<file path="src/rtl/motor602_deadtime_gate_pkg.sv">
// Shared types for the motor602 dead-time gate: phase FSM encoding, request decode and defaults.
package motor602_deadtime_gate_pkg;

    localparam int unsigned DEAD_CYC_DEFAULT = 50;
    localparam int unsigned CNT_W_DEFAULT    = 8;

    typedef enum logic [1:0] {
        ST_OFF  = 2'd0,
        ST_DEAD = 2'd1,
        ST_HI   = 2'd2,
        ST_LO   = 2'd3
    } phase_state_e;

    typedef enum logic [1:0] {
        REQ_NONE    = 2'd0,
        REQ_HI      = 2'd1,
        REQ_LO      = 2'd2,
        REQ_ILLEGAL = 2'd3
    } req_e;

    function automatic req_e decode_req(input logic hi, input logic lo);
        case ({hi, lo})
            2'b10:   return REQ_HI;
            2'b01:   return REQ_LO;
            2'b11:   return REQ_ILLEGAL;
            default: return REQ_NONE;
        endcase
    endfunction

endpackage

</file>
<file path="src/rtl/motor602_deadtime_phase.sv">
// One bridge phase: OFF/DEAD/HI/LO FSM with dead-time counter and registered gate drives.
module motor602_deadtime_phase
    import motor602_deadtime_gate_pkg::*;
#(
    parameter int unsigned DEAD_CYC = DEAD_CYC_DEFAULT,
    parameter int unsigned CNT_W    = CNT_W_DEFAULT
) (
    input  logic clk,
    input  logic rst,
    input  logic hi_req,
    input  logic lo_req,
    input  logic kill,
    output logic hi_on,
    output logic lo_n,
    output logic dead
);

    localparam logic [CNT_W-1:0] RELOAD = CNT_W'(DEAD_CYC - 1);

    phase_state_e     state;
    req_e             tgt;
    req_e             req;
    logic [CNT_W-1:0] cnt;
    logic             retarget;

    assign req = decode_req(hi_req, lo_req);

    // Every entry into DEAD (fresh turn-on or side swap) restarts the full dead time.
    assign retarget = (state == ST_OFF)
                   || (state == ST_DEAD && req != tgt)
                   || (state == ST_HI && req == REQ_LO)
                   || (state == ST_LO && req == REQ_HI);

    always_ff @(posedge clk or posedge rst) begin
        if (rst) begin
            state <= ST_OFF;
            tgt   <= REQ_NONE;
            cnt   <= '0;
            hi_on <= 1'b0;
            lo_n  <= 1'b1;
            dead  <= 1'b0;
        end else if (kill || req == REQ_NONE || req == REQ_ILLEGAL) begin
            state <= ST_OFF;
            tgt   <= REQ_NONE;
            cnt   <= '0;
            hi_on <= 1'b0;
            lo_n  <= 1'b1;
            dead  <= 1'b0;
        end else if (retarget) begin
            state <= ST_DEAD;
            tgt   <= req;
            cnt   <= RELOAD;
            hi_on <= 1'b0;
            lo_n  <= 1'b1;
            dead  <= 1'b1;
        end else if (state == ST_DEAD) begin
            if (cnt == '0) begin
                state <= (tgt == REQ_HI) ? ST_HI : ST_LO;
                hi_on <= (tgt == REQ_HI);
                lo_n  <= (tgt != REQ_LO);
                dead  <= 1'b0;
            end else begin
                cnt <= cnt - CNT_W'(1);
            end
        end
    end

endmodule

</file>
<file path="src/rtl/motor602_deadtime_gate.sv">
// Dead-time gate top: three phase FSMs, sticky fault latch, force-stop and output polarity.
// Optional registered output monitor with chkErrO when MOTOR602_OUT_CHECK_EN is defined.
module motor602_deadtime_gate
    import motor602_deadtime_gate_pkg::*;
#(
    parameter int unsigned DEAD_CYC = DEAD_CYC_DEFAULT,
    parameter int unsigned CNT_W    = CNT_W_DEFAULT
) (
    input  logic       clk50mhzI,
    input  logic       rstI,
    input  logic [2:0] hiReqI,
    input  logic [2:0] loReqI,
    input  logic       forceStopI,
    input  logic       faultClrI,
    output logic       aHPo,
    output logic       bHPo,
    output logic       cHPo,
    output logic       aLNo,
    output logic       bLNo,
    output logic       cLNo,
    output logic [2:0] faultO,
`ifdef MOTOR602_OUT_CHECK_EN
    output logic       chkErrO,
`endif
    output logic [2:0] deadO
);

    logic [2:0] hp;
    logic [2:0] ln;
    logic [2:0] illegal;
    logic [2:0] fault_d;
    logic       kill;

    assign illegal = hiReqI & loReqI;

`ifdef MOTOR602_OUT_CHECK_EN
    logic chk_set;
    logic chk_d;

    assign chk_set = (|(hp & ~ln)) || ((hp == 3'b000) && ($countones(~ln) <= 1));
    assign chk_d   = (chkErrO & ~faultClrI) | chk_set;

    always_ff @(posedge clk50mhzI or posedge rstI) begin
        if (rstI) begin
            chkErrO <= 1'b0;
        end else begin
            chkErrO <= chk_d;
        end
    end

    assign fault_d = (faultO & ~{3{faultClrI}}) | illegal | {3{chk_d}};
`else
    // A new illegal request wins over a simultaneous clear.
    assign fault_d = (faultO & ~{3{faultClrI}}) | illegal;
`endif

    // Kill from the next fault state so every phase drops on the same edge the fault latches.
    assign kill = forceStopI | (|fault_d);

    always_ff @(posedge clk50mhzI or posedge rstI) begin
        if (rstI) begin
            faultO <= 3'b000;
        end else begin
            faultO <= fault_d;
        end
    end

    for (genvar p = 0; p < 3; p++) begin : g_phase
        motor602_deadtime_phase #(
            .DEAD_CYC(DEAD_CYC),
            .CNT_W   (CNT_W)
        ) u_phase (
            .clk   (clk50mhzI),
            .rst   (rstI),
            .hi_req(hiReqI[p]),
            .lo_req(loReqI[p]),
            .kill  (kill),
            .hi_on (hp[p]),
            .lo_n  (ln[p]),
            .dead  (deadO[p])
        );
    end

    assign aHPo = hp[0];
    assign bHPo = hp[1];
    assign cHPo = hp[2];
    assign aLNo = ln[0];
    assign bLNo = ln[1];
    assign cLNo = ln[2];

endmodule

</file>
<file path="config.mk">
export PLATFORM = asap7
export DESIGN_NAME = motor602_deadtime_gate
export DESIGN_NICKNAME = d
export VERILOG_FILES = /design/src/rtl/motor602_deadtime_gate_pkg.sv /design/src/rtl/motor602_deadtime_phase.sv /design/src/rtl/motor602_deadtime_gate.sv
export SDC_FILE = /design/constraint.sdc
export NUM_CORES = 1
export LEC_CHECK = 0
export BUFFER_PORTS_ARGS = -buffer_cell BUFx2_ASAP7_75t_R
export CAP_MARGIN = 20
export CORE_MARGIN = 1
export CORE_UTILIZATION = 52
export CORNER = WC
export CTS_BUF_LIST = BUFx4_ASAP7_75t_R BUFx8_ASAP7_75t_R BUFx16f_ASAP7_75t_R
export CTS_CLUSTER_SIZE = 12
export DETAILED_ROUTE_END_ITERATION = 8
export GPL_ROUTABILITY_DRIVEN = 0
export HOLD_SLACK_MARGIN = 5.0
export PLACE_DENSITY = 0.73
export SETUP_SLACK_MARGIN = 5.0
export SLEW_MARGIN = 40
export SYNTH_ARGS = -nofsm -noshare
export SYNTH_HDL_FRONTEND = slang
export SYNTH_SLANG_ARGS = --single-unit
</file>
<file path="constraint.sdc">
# times in ps, capacitances in fF
create_clock -name clk50mhzI -period 470 [get_ports clk50mhzI]
set_input_delay 47 -clock clk50mhzI [delete_from_list [all_inputs] [get_ports clk50mhzI]]
set_output_delay 47 -clock clk50mhzI [all_outputs]
set_load 0.5 [all_outputs]
</file>
==> results of run 1 <==
-- synth_stat cells --
cell type	number	area share, %
AO221x1	1	0.36
AO211x2	1	0.58
OR2x4	1	0.29
XNOR2x1	3	1.3
AOI21x1	10	2.9
AND3x4	1	0.50
BUFx2	4	0.72
BUFx3	4	0.86
OA211x2	7	2.0
OAI21x1	5	1.4
AO22x1	1	0.32
XNOR2x2	7	2.8
NAND2x2	1	0.36
AO21x1	9	1.9
OA21x2	26	6.6
DFFASRHQNx1	48	45
AND4x2	3	0.86
AND2x4	1	0.36
XOR2x2	2	0.79
BUFx6f	5	1.8
AND3x1	15	3.2
NOR2x1	21	4.5
NOR2x2	1	0.36
OR3x1	2	0.43
NOR3x1	1	0.40
AND2x2	13	2.8
NAND2x1	20	4.3
NAND3x1	1	0.40
OR2x2	5	1.1
TIEHIx1	1	0.11
AOI211x1	5	2.2
AND5x1	3	0.86
INVx1	33	3.6
AND4x1	16	4.0
-- flip-flops by register name (all words and copies together) (netlist names) --
register / count
g_phase.u_phase.cnt: 24
g_phase.u_phase.state: 6
g_phase.u_phase.tgt: 6
faultO: 3
g_phase.u_phase.dead: 3
g_phase.u_phase.hi_on: 3
g_phase.u_phase.lo_n: 3
-- where the power goes --
part | total, mW | switching (mW) | internal [mW]
registers | 0.0623 | 0.00273 | 0.0595
clock network | 0.0509 | 0.0328 | 0.0181
logic | 0.0266 | 0.0148 | 0.0114
total | 0.140 | 0.0504 | 0.0890
-- stage by stage --
step,hold slack [ps],instance area (sq um),std cells
6_report,14.5,46.0,412
5_1_grt,16.4,46.0,412
4_1_cts,15.9,46.0,412
3_5_place_dp,92.5,44.9,399
3_3_place_gp,94.6,44.9,399
2_1_floorplan,56.9,42.5,324
-- path summary, 6_finish.rpt --
check,from,endpoint,slack (ps),cells after the start
worst max-delay path,faultO[2],g_phase[1].u_phase.cnt[1],55,5
worst min-delay path,rstI,g_phase[2].u_phase.hi_on,14,3
worst max register to register,faultO[2],g_phase[1].u_phase.cnt[1],55,5
worst min register to register,g_phase[2].u_phase.cnt[7],g_phase[2].u_phase.cnt[7],98,1
max in group asynchronous,rstI,g_phase[2].u_phase.state[0],344,4
min in group clk50mhzI,hiReqI[1],g_phase[1].u_phase.tgt[1],16,3
-- layer usage --
metal	routed length (microns)	part of all wire (%)	track usage (%)
M7	0	0	0
M6	0	0	0
M5	16	2.4	1.59
M4	47	7.2	2.10
M3	344	53	15.6
M2	244	37	16.6
-- cells in the final DEF, fill, tap and decap left out, types with 2 or more instances in the layout --
cell type    netlist  layout
AO21x1             9       9
INVx1             33      32
OA21x2            26      26
AND4x1            16      16
OA211x2            7       7
TIEHIx1            1      48
XOR2x2             2       2
BUFx2              4      28
BUFx4              0       5
INVx3              0       2
AND4x2             3       3
NAND2x1           20      20
OR2x2              5       5
OR3x1              2       2
AOI21x1           10      10
NOR2x1            21      21
OAI21x1            5       5
XNOR2x2            7       7
AND3x1            15      15
AOI211x1           5       5
AND5x1             3       3
DFFASRHQNx1       48      48
XNOR2x1            3       3
AND2x2            13      13
-- cells by family after synthesis --
| family | Yosys count |
|---|---|
| DFF | 48 |
| and+or+nand+nor | 105 |
| xor gates and xnor gates | 12 |
| other | 1 |
| AOI/OAI and AO/OA | 65 |
| buffers and inverters | 46 |
-- cell type report --
| cell class | instances | area [sq um] |
|---|---|---|
| Fill cell | 415 | 29.6 |
| Multi-Input combinational cell | 182 | 19.4 |
| Sequential cell | 48 | 18.2 |
| Timing Repair Buffer | 29 | 2.19 |
| Tie cell | 48 | 2.10 |
| Tap cell | 64 | 1.87 |
| Inverter | 33 | 1.47 |
| Clock buffer | 5 | 0.510 |
| Clock inverter | 3 | 0.277 |
-- worst reg2reg max path: stages, from the launching register on --
cell         delay, ps
DFFASRHQNx1        100
OR2x2               42
AND4x2              67
AND4x1              98
AND2x4              54
OA21x2              35
==> results.txt, run 1 <==
Peak supply drop -> 1.44 mV
Outcome -> finished clean
Worst Skew -> 6.96 ps
CTS max path bufs -> 2
Crit-path max cell delay -> 100 ps
ANT cells -> 0
CTS tree -> built
CTS clk-pin slew, worst paths -> 45 ps
Die H -> 10.8 microns
Max_cap viols -> 0
Largest net degree at the start of global routing -> 30
Simple-gate share of the synthesized area -> 24.9%
Post-synthesis adder-cell area fraction -> 0%
Die W -> 10.8 microns
Initial Utilization -> 53.5%
Lkg Pwr -> 486 nW
Post-Syn Area per Cell -> 0.146 sq um
Synthesized cell area -> 40.5 sq um
Critical Path RT -> 534 ps
DR vias/cell -> 6.47
Detailed Route WL -> 654 microns
Setup-failing EPs final -> 0
Critical path buffer and inverter count -> 0
Fin. Hold Viols -> 0
Total negative slack -> 0 ps
Mapped Cells -> 277
Pwr dens -> 3040 nW/um^2
Number of cells upsized or downsized after cts -> 0
H-Tree Depth -> 2
Place WS -> 58.4 ps
CTS root buf -> BUFx4
WL/cell -> 1.59 microns
Share of layout cells above drive strength 1 -> 30.7%
Site Rows -> 32
Crit-path cells -> OR2x2, AND4x2, AND4x1, AND2x4, OA21x2
Final slew viol count -> 0
Crit share post-route -> 88.3%
Final Power -> 0.140 mW
Core ar. -> 75.6 sq um
Area growth syn-to-layout -> 13.7%
Die Area -> 117 sq um
Sequential-to-total area share from yosys stat -> 45.0%
Util after Layout -> 60.9%
CP max FO -> 9
Critical path type -> flip-flop to flip-flop
Vias in the first global route -> 2510
Max Clk Rate -> 2410 MHz
Setup ws final -> 54.9 ps
CP Capture Type -> flip-flop
GR Util All Layers -> 7.39%
Crit path time final -> 415 ps
Largest family of logic cells by synthesized area -> simple AND/OR/NAND/NOR gates
Number of distinct library cells after synthesis -> 34
Hold Path Class -> primary input to async pin
Sink Count -> 48
RSZ-0062 raised after global routing -> no
Drt first-iter violations -> 48
Yosys reg bits -> 48
Post-DRT Antenna Nets -> 0
Nets@finish -> 357
Crit start category -> flip-flop
Xor/xnor share of the synthesized area -> 4.86%
IO Count -> 22
Crit path max-delay family -> simple AND/OR/NAND/NOR gates
Dpl hpwl -> 501 microns
I/O Buffers -> 21
GRT overflow -> 0
Setup bufs post-CTS -> 0
Via count -> 2666
Worst Tran Pin Value -> 154 ps
Worst EP arrival -> 479 ps
Initial DRT Pass Iterations -> 4
Num CTS Buffers -> 5
First-pass GRT wire length -> 1.11 mm
Slowest CP cell -> DFFASRHQNx1
Complex-gate fraction of the synthesized area -> 18.3%
Synthesis Warnings -> 1
CTS hold repair buffers -> 5
Rel. slew slack -> 52.0%
Post-route DRC -> 0
Clock Latency Late Sink -> 85 ps
No activity file was read; power rests on OpenSTA's default activity.
==> inputs of run 2 (changes only) <==
--- a/config.mk
+++ b/config.mk
@@ -5,6 +5,7 @@
 export SDC_FILE = /design/constraint.sdc
 export NUM_CORES = 1
 export LEC_CHECK = 0
+export ABC_AREA = 1
 export BUFFER_PORTS_ARGS = -buffer_cell BUFx2_ASAP7_75t_R
 export CAP_MARGIN = 20
 export CORE_MARGIN = 1
@@ -17,6 +18,7 @@
 export HOLD_SLACK_MARGIN = 5.0
 export PLACE_DENSITY = 0.73
 export SETUP_SLACK_MARGIN = 5.0
+export SKIP_CTS_REPAIR_TIMING = 1
 export SLEW_MARGIN = 40
 export SYNTH_ARGS = -nofsm -noshare
 export SYNTH_HDL_FRONTEND = slang
==> run 2 against run 1 <==
Net effect:
- synthesized area rose by 15%
- critical endpoint is now g_phase[1].u_phase.tgt[0]
- combinational power grew 39%
- maximum frequency decreased by 4.8%
- power up 5.7%
- cell count is 19% higher
==> results.txt, run 2 <==
Detailed Route WL -> 751 microns (+15%)
Site Rows -> 34 (+6.3%)
Sequential-to-total area share from yosys stat -> 39.1% (-5.9 points)
Critical Path RT -> 523 ps (-11 ps)
Core ar. -> 86.3 sq um (+14%)
Crit-path cells -> INVx1, AND2x2, NAND3x1, NAND2x1, INVx2, NOR2x2, INVx2, OAI21x1
Total negative slack -> 0 ps (unchanged)
Util after Layout -> 62.7% (+1.8 points)
Most frequent cells in the layout -> 48 x DFFASRHQNx1, 48 x TIEHIx1, 46 x INVx1
Vias in the first global route -> 2824 (+13%)
Finished Cell Area -> 54.0 sq um (+17%)
Sink Count -> 48 (unchanged)
ANT cells -> 0 (unchanged)
Max Clk Rate -> 2290 MHz (-4.8%)
WL/cell -> 1.53 microns (-3.4%)
Pwr dens -> 2730 nW/um^2 (-10%)
CTS tree -> built
Dpl hpwl -> 623 microns (+24%)
GRT overflow -> 0 (unchanged)
Number of distinct library cells after synthesis -> 30 (-12%)
Worst Skew -> 6.53 ps (-0.432 ps)
Share of layout cells above drive strength 1 -> 26.1% (-4.7 points)
Largest net degree at the start of global routing -> 15 (-50%)
Fillers -> 462 (+11%)
Drt first-iter violations -> 54 (+13%)
Max reg flops -> 24 (unchanged)
Post-Syn Area per Cell -> 0.141 sq um (-3.7%)
CTS root buf -> BUFx4
Share of the synthesized area in the top cell type -> 39.1% (-5.9 points)
Predominant post-synthesis flop cell -> DFFASRHQNx1
Crit-path max cell delay -> 114 ps (+14 ps)
First-pass GRT wire length -> 1.29 mm (+16%)
Synthesis Warnings -> 1 (unchanged)
Via count -> 2988 (+12%)
Commonest cells in the netlist -> 48 x DFFASRHQNx1, 47 x INVx1, 39 x NOR2x1, 34 x NAND2x1, 31 x OAI21x1
Worst EP arrival -> 489 ps (+10 ps)
DR vias/cell -> 6.10 (-5.8%)
Slowest CP cell -> DFFASRHQNx1
Setup ws final -> 34.1 ps (-20.8 ps)
Place WS -> 37.8 ps (-20.6 ps)
Top reg by flops -> g_phase.u_phase.cnt
Final slew viol count -> 0 (unchanged)
Synth top area cells -> DFFASRHQNx1 39%, OAI21x1 7.8%, NOR2x1 7.3%
Nets@finish -> 431 (+21%)
IO Count -> 22 (unchanged)
Initial Utilization -> 54.0% (+0.42 points)
Crit share post-route -> 92.8% (+4.4 points)
Yosys reg bits -> 48 (unchanged)
Critical path type -> flip-flop to flip-flop
Non-Filler Instances -> 490 (+19%)
Cell with the most instances after synthesis -> DFFASRHQNx1
Crit path max-delay family -> simple AND/OR/NAND/NOR gates
Post-DRT Antenna Nets -> 0 (unchanged)
Die H -> 11.5 microns (+5.9%)
Mapped Cells -> 331 (+19%)
Worst hold slack -> 9.03 ps (-5.43 ps)
Setup-failing EPs final -> 0 (unchanged)
I/O Buffers -> 21 (unchanged)
CP Capture Type -> flip-flop
Outcome -> finished clean
CP max FO -> 6 (-3)
CTS clk-pin slew, worst paths -> 40 ps (-5 ps)
Clock Latency Late Sink -> 84 ps (about the same)
Cell seen most often among critical-path stages -> INVx2
Num CTS Buffers -> 5 (unchanged)
Synthesized cell area -> 46.6 sq um (+15%)
Final Power -> 0.148 mW (+5.7%)
GR Util All Layers -> 7.31% (-0.077 points)
Crit path time final -> 436 ps (+20.8 ps)
Crit start category -> flip-flop
Largest regs -> g_phase.u_phase.cnt: 24 flops, g_phase.u_phase.state: 6 flops, g_phase.u_phase.tgt: 6 flops
RSZ-0062 raised after global routing -> no
Dpl cell area -> 53.0 sq um (+18%)
Peak supply drop -> 1.05 mV (-27%)
Lkg Pwr -> 525 nW (+8.1%)
Worst Tran Pin Value -> 155 ps (+1.76 ps)
Die W -> 11.5 microns (+5.9%)
Max_cap viols -> 0 (unchanged)
Rel. slew slack -> 51.4% (-0.55 points)
Post-route DRC -> 0 (unchanged)
H-Tree Depth -> 2 (unchanged)
Die Area -> 131 sq um (+12%)
Hold Path Class -> primary input to flip-flop
Inst Count DP -> 478 (+20%)
Area leader, netlist -> DFFASRHQNx1
Fin. Hold Viols -> 0 (unchanged)
Critical path buffer and inverter count -> 3 (+3)
Area growth syn-to-layout -> 16.1%
Initial DRT Pass Iterations -> 2 (-2)
CTS max path bufs -> 2 (unchanged)
Asr flop ratio synth -> 100% (unchanged)
-- run 2: cell count changes in the layout (fill, tap and decap cells not counted), moves of 14 or more --
cell	previous run	this run
INVx1	32	46
OA21x2	26	8
NOR2x1	21	39
AND4x1	16	1
NAND3x1	1	16
NAND2x1	20	34
OAI21x1	5	31
-- run 2: cell type report --
type                    count  area (sq um)  area share (%)
clock buffers               6         0.612            1.13
clock inverters             2         0.131           0.243
inverters                  51          2.33            4.32
multi-input cells         226          25.5            47.3
flip-flops and latches     48          18.2            33.7
well taps                  68          1.98            3.67
tie cells                  48          2.10            3.88
repair buffers             41          3.15            5.83
-- run 2: logic make-up after synthesis --
family / count (synthesis) / synth area share (%)
and+or+nand+nor: 137 / 31.4
AOI/OAI and AO/OA: 75 / 18.6
buffers and inverters: 56 / 5.95
DFF: 48 / 39.1
xor gates and xnor gates: 14 / 4.82
other: 1 / 0.0940
-- run 2: final timing paths --
check	start	end	slack [ps]	cells past startpoint
setup / recovery	g_phase[1].u_phase.state[0]	g_phase[1].u_phase.tgt[0]	34	8
min in group asynchronous	rstI	g_phase[2].u_phase.cnt[4]	24	4
hold reg to reg	g_phase[0].u_phase.cnt[7]	g_phase[0].u_phase.cnt[7]	80	1
setup reg to reg	g_phase[1].u_phase.state[0]	g_phase[1].u_phase.tgt[0]	34	8
hold / removal	loReqI[2]	faultO[2]	9	3
max in group asynchronous	rstI	g_phase[0].u_phase.lo_n	318	6
-- run 2: tightest hold or removal path: cells and delay by family --
| family | cells | cell delay [ps] |
|---|---|---|
| buffers and inverters | 1 | 33 |
| and+or+nand+nor | 1 | 20 |
| AOI/OAI and AO/OA | 1 | 16 |
-- run 2: power breakdown --
group / internal [mW] / leakage, nW / total, mW / switching [mW]
logic: 0.0136 / 420 / 0.0371 / 0.0230
clock network: 0.0192 / 11.7 / 0.0491 / 0.0299
registers: 0.0591 / 93.5 / 0.0616 / 0.00237
total: 0.0920 / 525 / 0.148 / 0.0553
-- run 2: routing by layer --
| layer | global-route usage, % | share of wire, % | vias up | wire (microns) |
|---|---|---|---|---|
| M1 | - | - | 1178 | - |
| M2 | 17.7 | 42 | 1687 | 315 |
| M3 | 14.6 | 50 | 105 | 375 |
| M4 | 1.80 | 6.1 | 18 | 46 |
| M5 | 1.49 | 1.7 | 0 | 13 |
| M6 | 0 | 0 | 0 | 0 |
| M7 | 0 | 0 | - | 0 |
==> inputs of run 3 (changes only) <==
--- a/config.mk
+++ b/config.mk
@@ -6,20 +6,19 @@
 export NUM_CORES = 1
 export LEC_CHECK = 0
 export ABC_AREA = 1
-export BUFFER_PORTS_ARGS = -buffer_cell BUFx2_ASAP7_75t_R
+export BUFFER_PORTS_ARGS = -buffer_cell BUFx4_ASAP7_75t_R
 export CAP_MARGIN = 20
 export CORE_MARGIN = 1
-export CORE_UTILIZATION = 52
+export CORE_UTILIZATION = 55
 export CORNER = WC
 export CTS_BUF_LIST = BUFx4_ASAP7_75t_R BUFx8_ASAP7_75t_R BUFx16f_ASAP7_75t_R
 export CTS_CLUSTER_SIZE = 12
 export DETAILED_ROUTE_END_ITERATION = 8
 export GPL_ROUTABILITY_DRIVEN = 0
 export HOLD_SLACK_MARGIN = 5.0
-export PLACE_DENSITY = 0.73
+export PLACE_DENSITY = 0.76
 export SETUP_SLACK_MARGIN = 5.0
 export SKIP_CTS_REPAIR_TIMING = 1
-export SLEW_MARGIN = 40
 export SYNTH_ARGS = -nofsm -noshare
 export SYNTH_HDL_FRONTEND = slang
 export SYNTH_SLANG_ARGS = --single-unit
==> run 3 against run 2 <==
Net effect:
- utilization rose by 3.9 points
- clock power rose by 9.0%
- maximum frequency rose by 1.7%
- largest cell class unchanged
==> results.txt, run 3 (synthesized netlist as in run 2, its figures left out) <==
Outcome -> finished clean
Hold Path Depth -> 3 (unchanged)
Initial Utilization -> 57.3% (+3.3 points)
Routed wl M4 -> 36 microns (-22%)
Grt M3 use -> 15.5% (+0.89 points)
Max reg flops -> 24 (unchanged)
ANT cells -> 0 (unchanged)
Hold EP -> faultO[2]
Reg-to-Reg Start -> g_phase[1].u_phase.state[0]
First-pass GRT wire length -> 1.24 mm (-3.8%)
Worst Skew -> 6.30 ps (-0.232 ps)
Die W -> 11.2 microns (-2.3%)
CTS root buf -> BUFx4
Total negative slack -> 0 ps (unchanged)
Area growth syn-to-layout -> 16.3%
Worst reg2reg endpoint -> g_phase[1].u_phase.tgt[0]
CP max FO -> 6 (unchanged)
Fillers -> 453 (-1.9%)
Reg2Reg Depth -> 8 (unchanged)
Register area -> 18.2 sq um (unchanged)
Share of layout cells above drive strength 1 -> 25.0% (-1.1 points)
DR vias/cell -> 5.94 (-2.5%)
Max Clk Rate -> 2330 MHz (+1.7%)
Critical Path RT -> 524 ps (about the same)
Worst EP arrival -> 482 ps (-7 ps)
Worst Tran Pin Value -> 201 ps (+45.5 ps)
Dpl hpwl -> 582 microns (-6.6%)
Max_cap viols -> 0 (unchanged)
Core ar. -> 81.3 sq um (-5.7%)
RSZ-0062 raised after global routing -> no
Crit path time final -> 429 ps (-7.32 ps)
Cell seen most often among critical-path stages -> INVx2
Site Rows -> 33 (-2.9%)
Critical path buffer and inverter count -> 3 (unchanged)
GRT overflow -> 0 (unchanged)
Post-DRT Antenna Nets -> 0 (unchanged)
CP Capture Type -> flip-flop
Busiest grt layer -> M2
Most frequent cells in the layout -> 48 x DFFASRHQNx1, 48 x TIEHIx1, 46 x INVx1
Sink Count -> 48 (unchanged)
Hold Path Class -> primary input to flip-flop
M3 WL -> 355 microns (-5.3%)
Critical path type -> flip-flop to flip-flop
Via count -> 2865 (-4.1%)
Drt first-iter violations -> 42 (-22%)
Lkg Pwr -> 538 nW (+2.6%)
Wl on M2 -> 294 microns (-6.7%)
Largest regs -> g_phase.u_phase.cnt: 24 flops, g_phase.u_phase.state: 6 flops, g_phase.u_phase.tgt: 6 flops
Grt M4 use -> 1.69% (-0.12 points)
Hold wc startpoint -> loReqI[2]
Crit-path max cell delay -> 115 ps (about the same)
Slowest CP cell -> DFFASRHQNx1
Largest net degree at the start of global routing -> 30 (+15)
I/O Buffers -> 21 (unchanged)
Initial DRT Pass Iterations -> 4 (+2)
Nets@finish -> 425 (-1.4%)
Die H -> 11.2 microns (-2.3%)
CP Launch Point -> g_phase[1].u_phase.state[0]
Fin. Hold Viols -> 0 (unchanged)
CTS max path bufs -> 2 (unchanged)
WL/cell -> 1.46 microns (-4.7%)
Reg-to-reg slack, setup -> 41 ps (+7 ps)
Final slew viol count -> 0 (unchanged)
Die Area -> 125 sq um (-4.5%)
GR Util All Layers -> 7.58% (+0.27 points)
Multi-input logic area -> 25.5 sq um (unchanged)
Clock Latency Late Sink -> 84 ps (about the same)
Pwr dens -> 2810 nW/um^2 (+2.8%)
Setup-failing EPs final -> 0 (unchanged)
Vias in the first global route -> 2736 (-3.1%)
Crit share post-route -> 91.2% (-1.6 points)
IO Count -> 22 (unchanged)
Top reg by flops -> g_phase.u_phase.cnt
Peak supply drop -> 1.20 mV (+15%)
CTS tree -> built
H-Tree Depth -> 2 (unchanged)
Crit start category -> flip-flop
Final Power -> 0.152 mW (+2.9%)
M2 GRT Util -> 17.8% (+0.097 points)
Rel. slew slack -> 37.2% (-14 points)
Num CTS Buffers -> 5 (unchanged)
Crit path max-delay family -> simple AND/OR/NAND/NOR gates
Detailed Route WL -> 704 microns (-6.3%)
Crit-path cells -> INVx1, AND2x2, NAND3x1, NAND2x1, INVx2, NOR2x2, INVx2, OAI21x1
CTS clk-pin slew, worst paths -> 43 ps (+2 ps)
Post-route DRC -> 0 (unchanged)
==> run 3: worst max-delay path by stage <==
stage	cells past startpoint	endpoint
finish	8	g_phase[1].u_phase.tgt[0]
global route	7	g_phase[2].u_phase.cnt[2]
CTS	7	g_phase[1].u_phase.lo_n
detailed placement	10	g_phase[1].u_phase.tgt[0]
global placement	10	g_phase[1].u_phase.tgt[0]
floorplan	7	g_phase[2].u_phase.cnt[2]
==> run 3: layout make-up <==
class                      count  share of cell area [%]
clock buffer                   6                    1.27
sequential                    48                    33.6
tap                           66                    3.56
tie                           48                    3.88
inverter                      51                    4.31
multi-input combinational    226                    47.2
clock inverter                 2                   0.323
timing repair buffer          35                    5.85
==> run 3: metal layers <==
metal / vias to the layer above / part of all wire (%)
M3: 85 / 50
M4: 20 / 5.1
M2: 1594 / 42
M6: 0 / 0
M1: 1166 / -
M5: 0 / 2.6
M7: - / 0
==> run 3: worst register-to-register path: stages, from the launching register on <==
cell and delay [ps]:
DFFASRHQNx1 115, INVx1 33, AND2x2 45, NAND3x1 25, NAND2x1 45, INVx2 51, NOR2x2 39, INVx2 26
OAI21x1 20
==> run 3: power by group <==
part	switching (mW)	internal (mW)
clock network	0.0309	0.0225
logic	0.0226	0.0140
registers	0.00233	0.0591
==> run 3: stage by stage <==
stage / hold WS, ps / area [sq um] / util, % / setup WS, ps / std cells
after floorplan: 39.5 / 48.6 / - / 45.3 / 378
after CTS: -14.6 / 54.0 / 66.5 / 39.9 / 481
after global placement: 80.8 / 53.2 / 65.4 / 46.5 / 473
after global routing: 6.40 / 54.1 / 66.6 / 21.2 / 482
after detailed placement: 82.9 / 53.2 / 65.4 / 43.1 / 473
final: 8.19 / 54.1 / 66.6 / 41.4 / 482
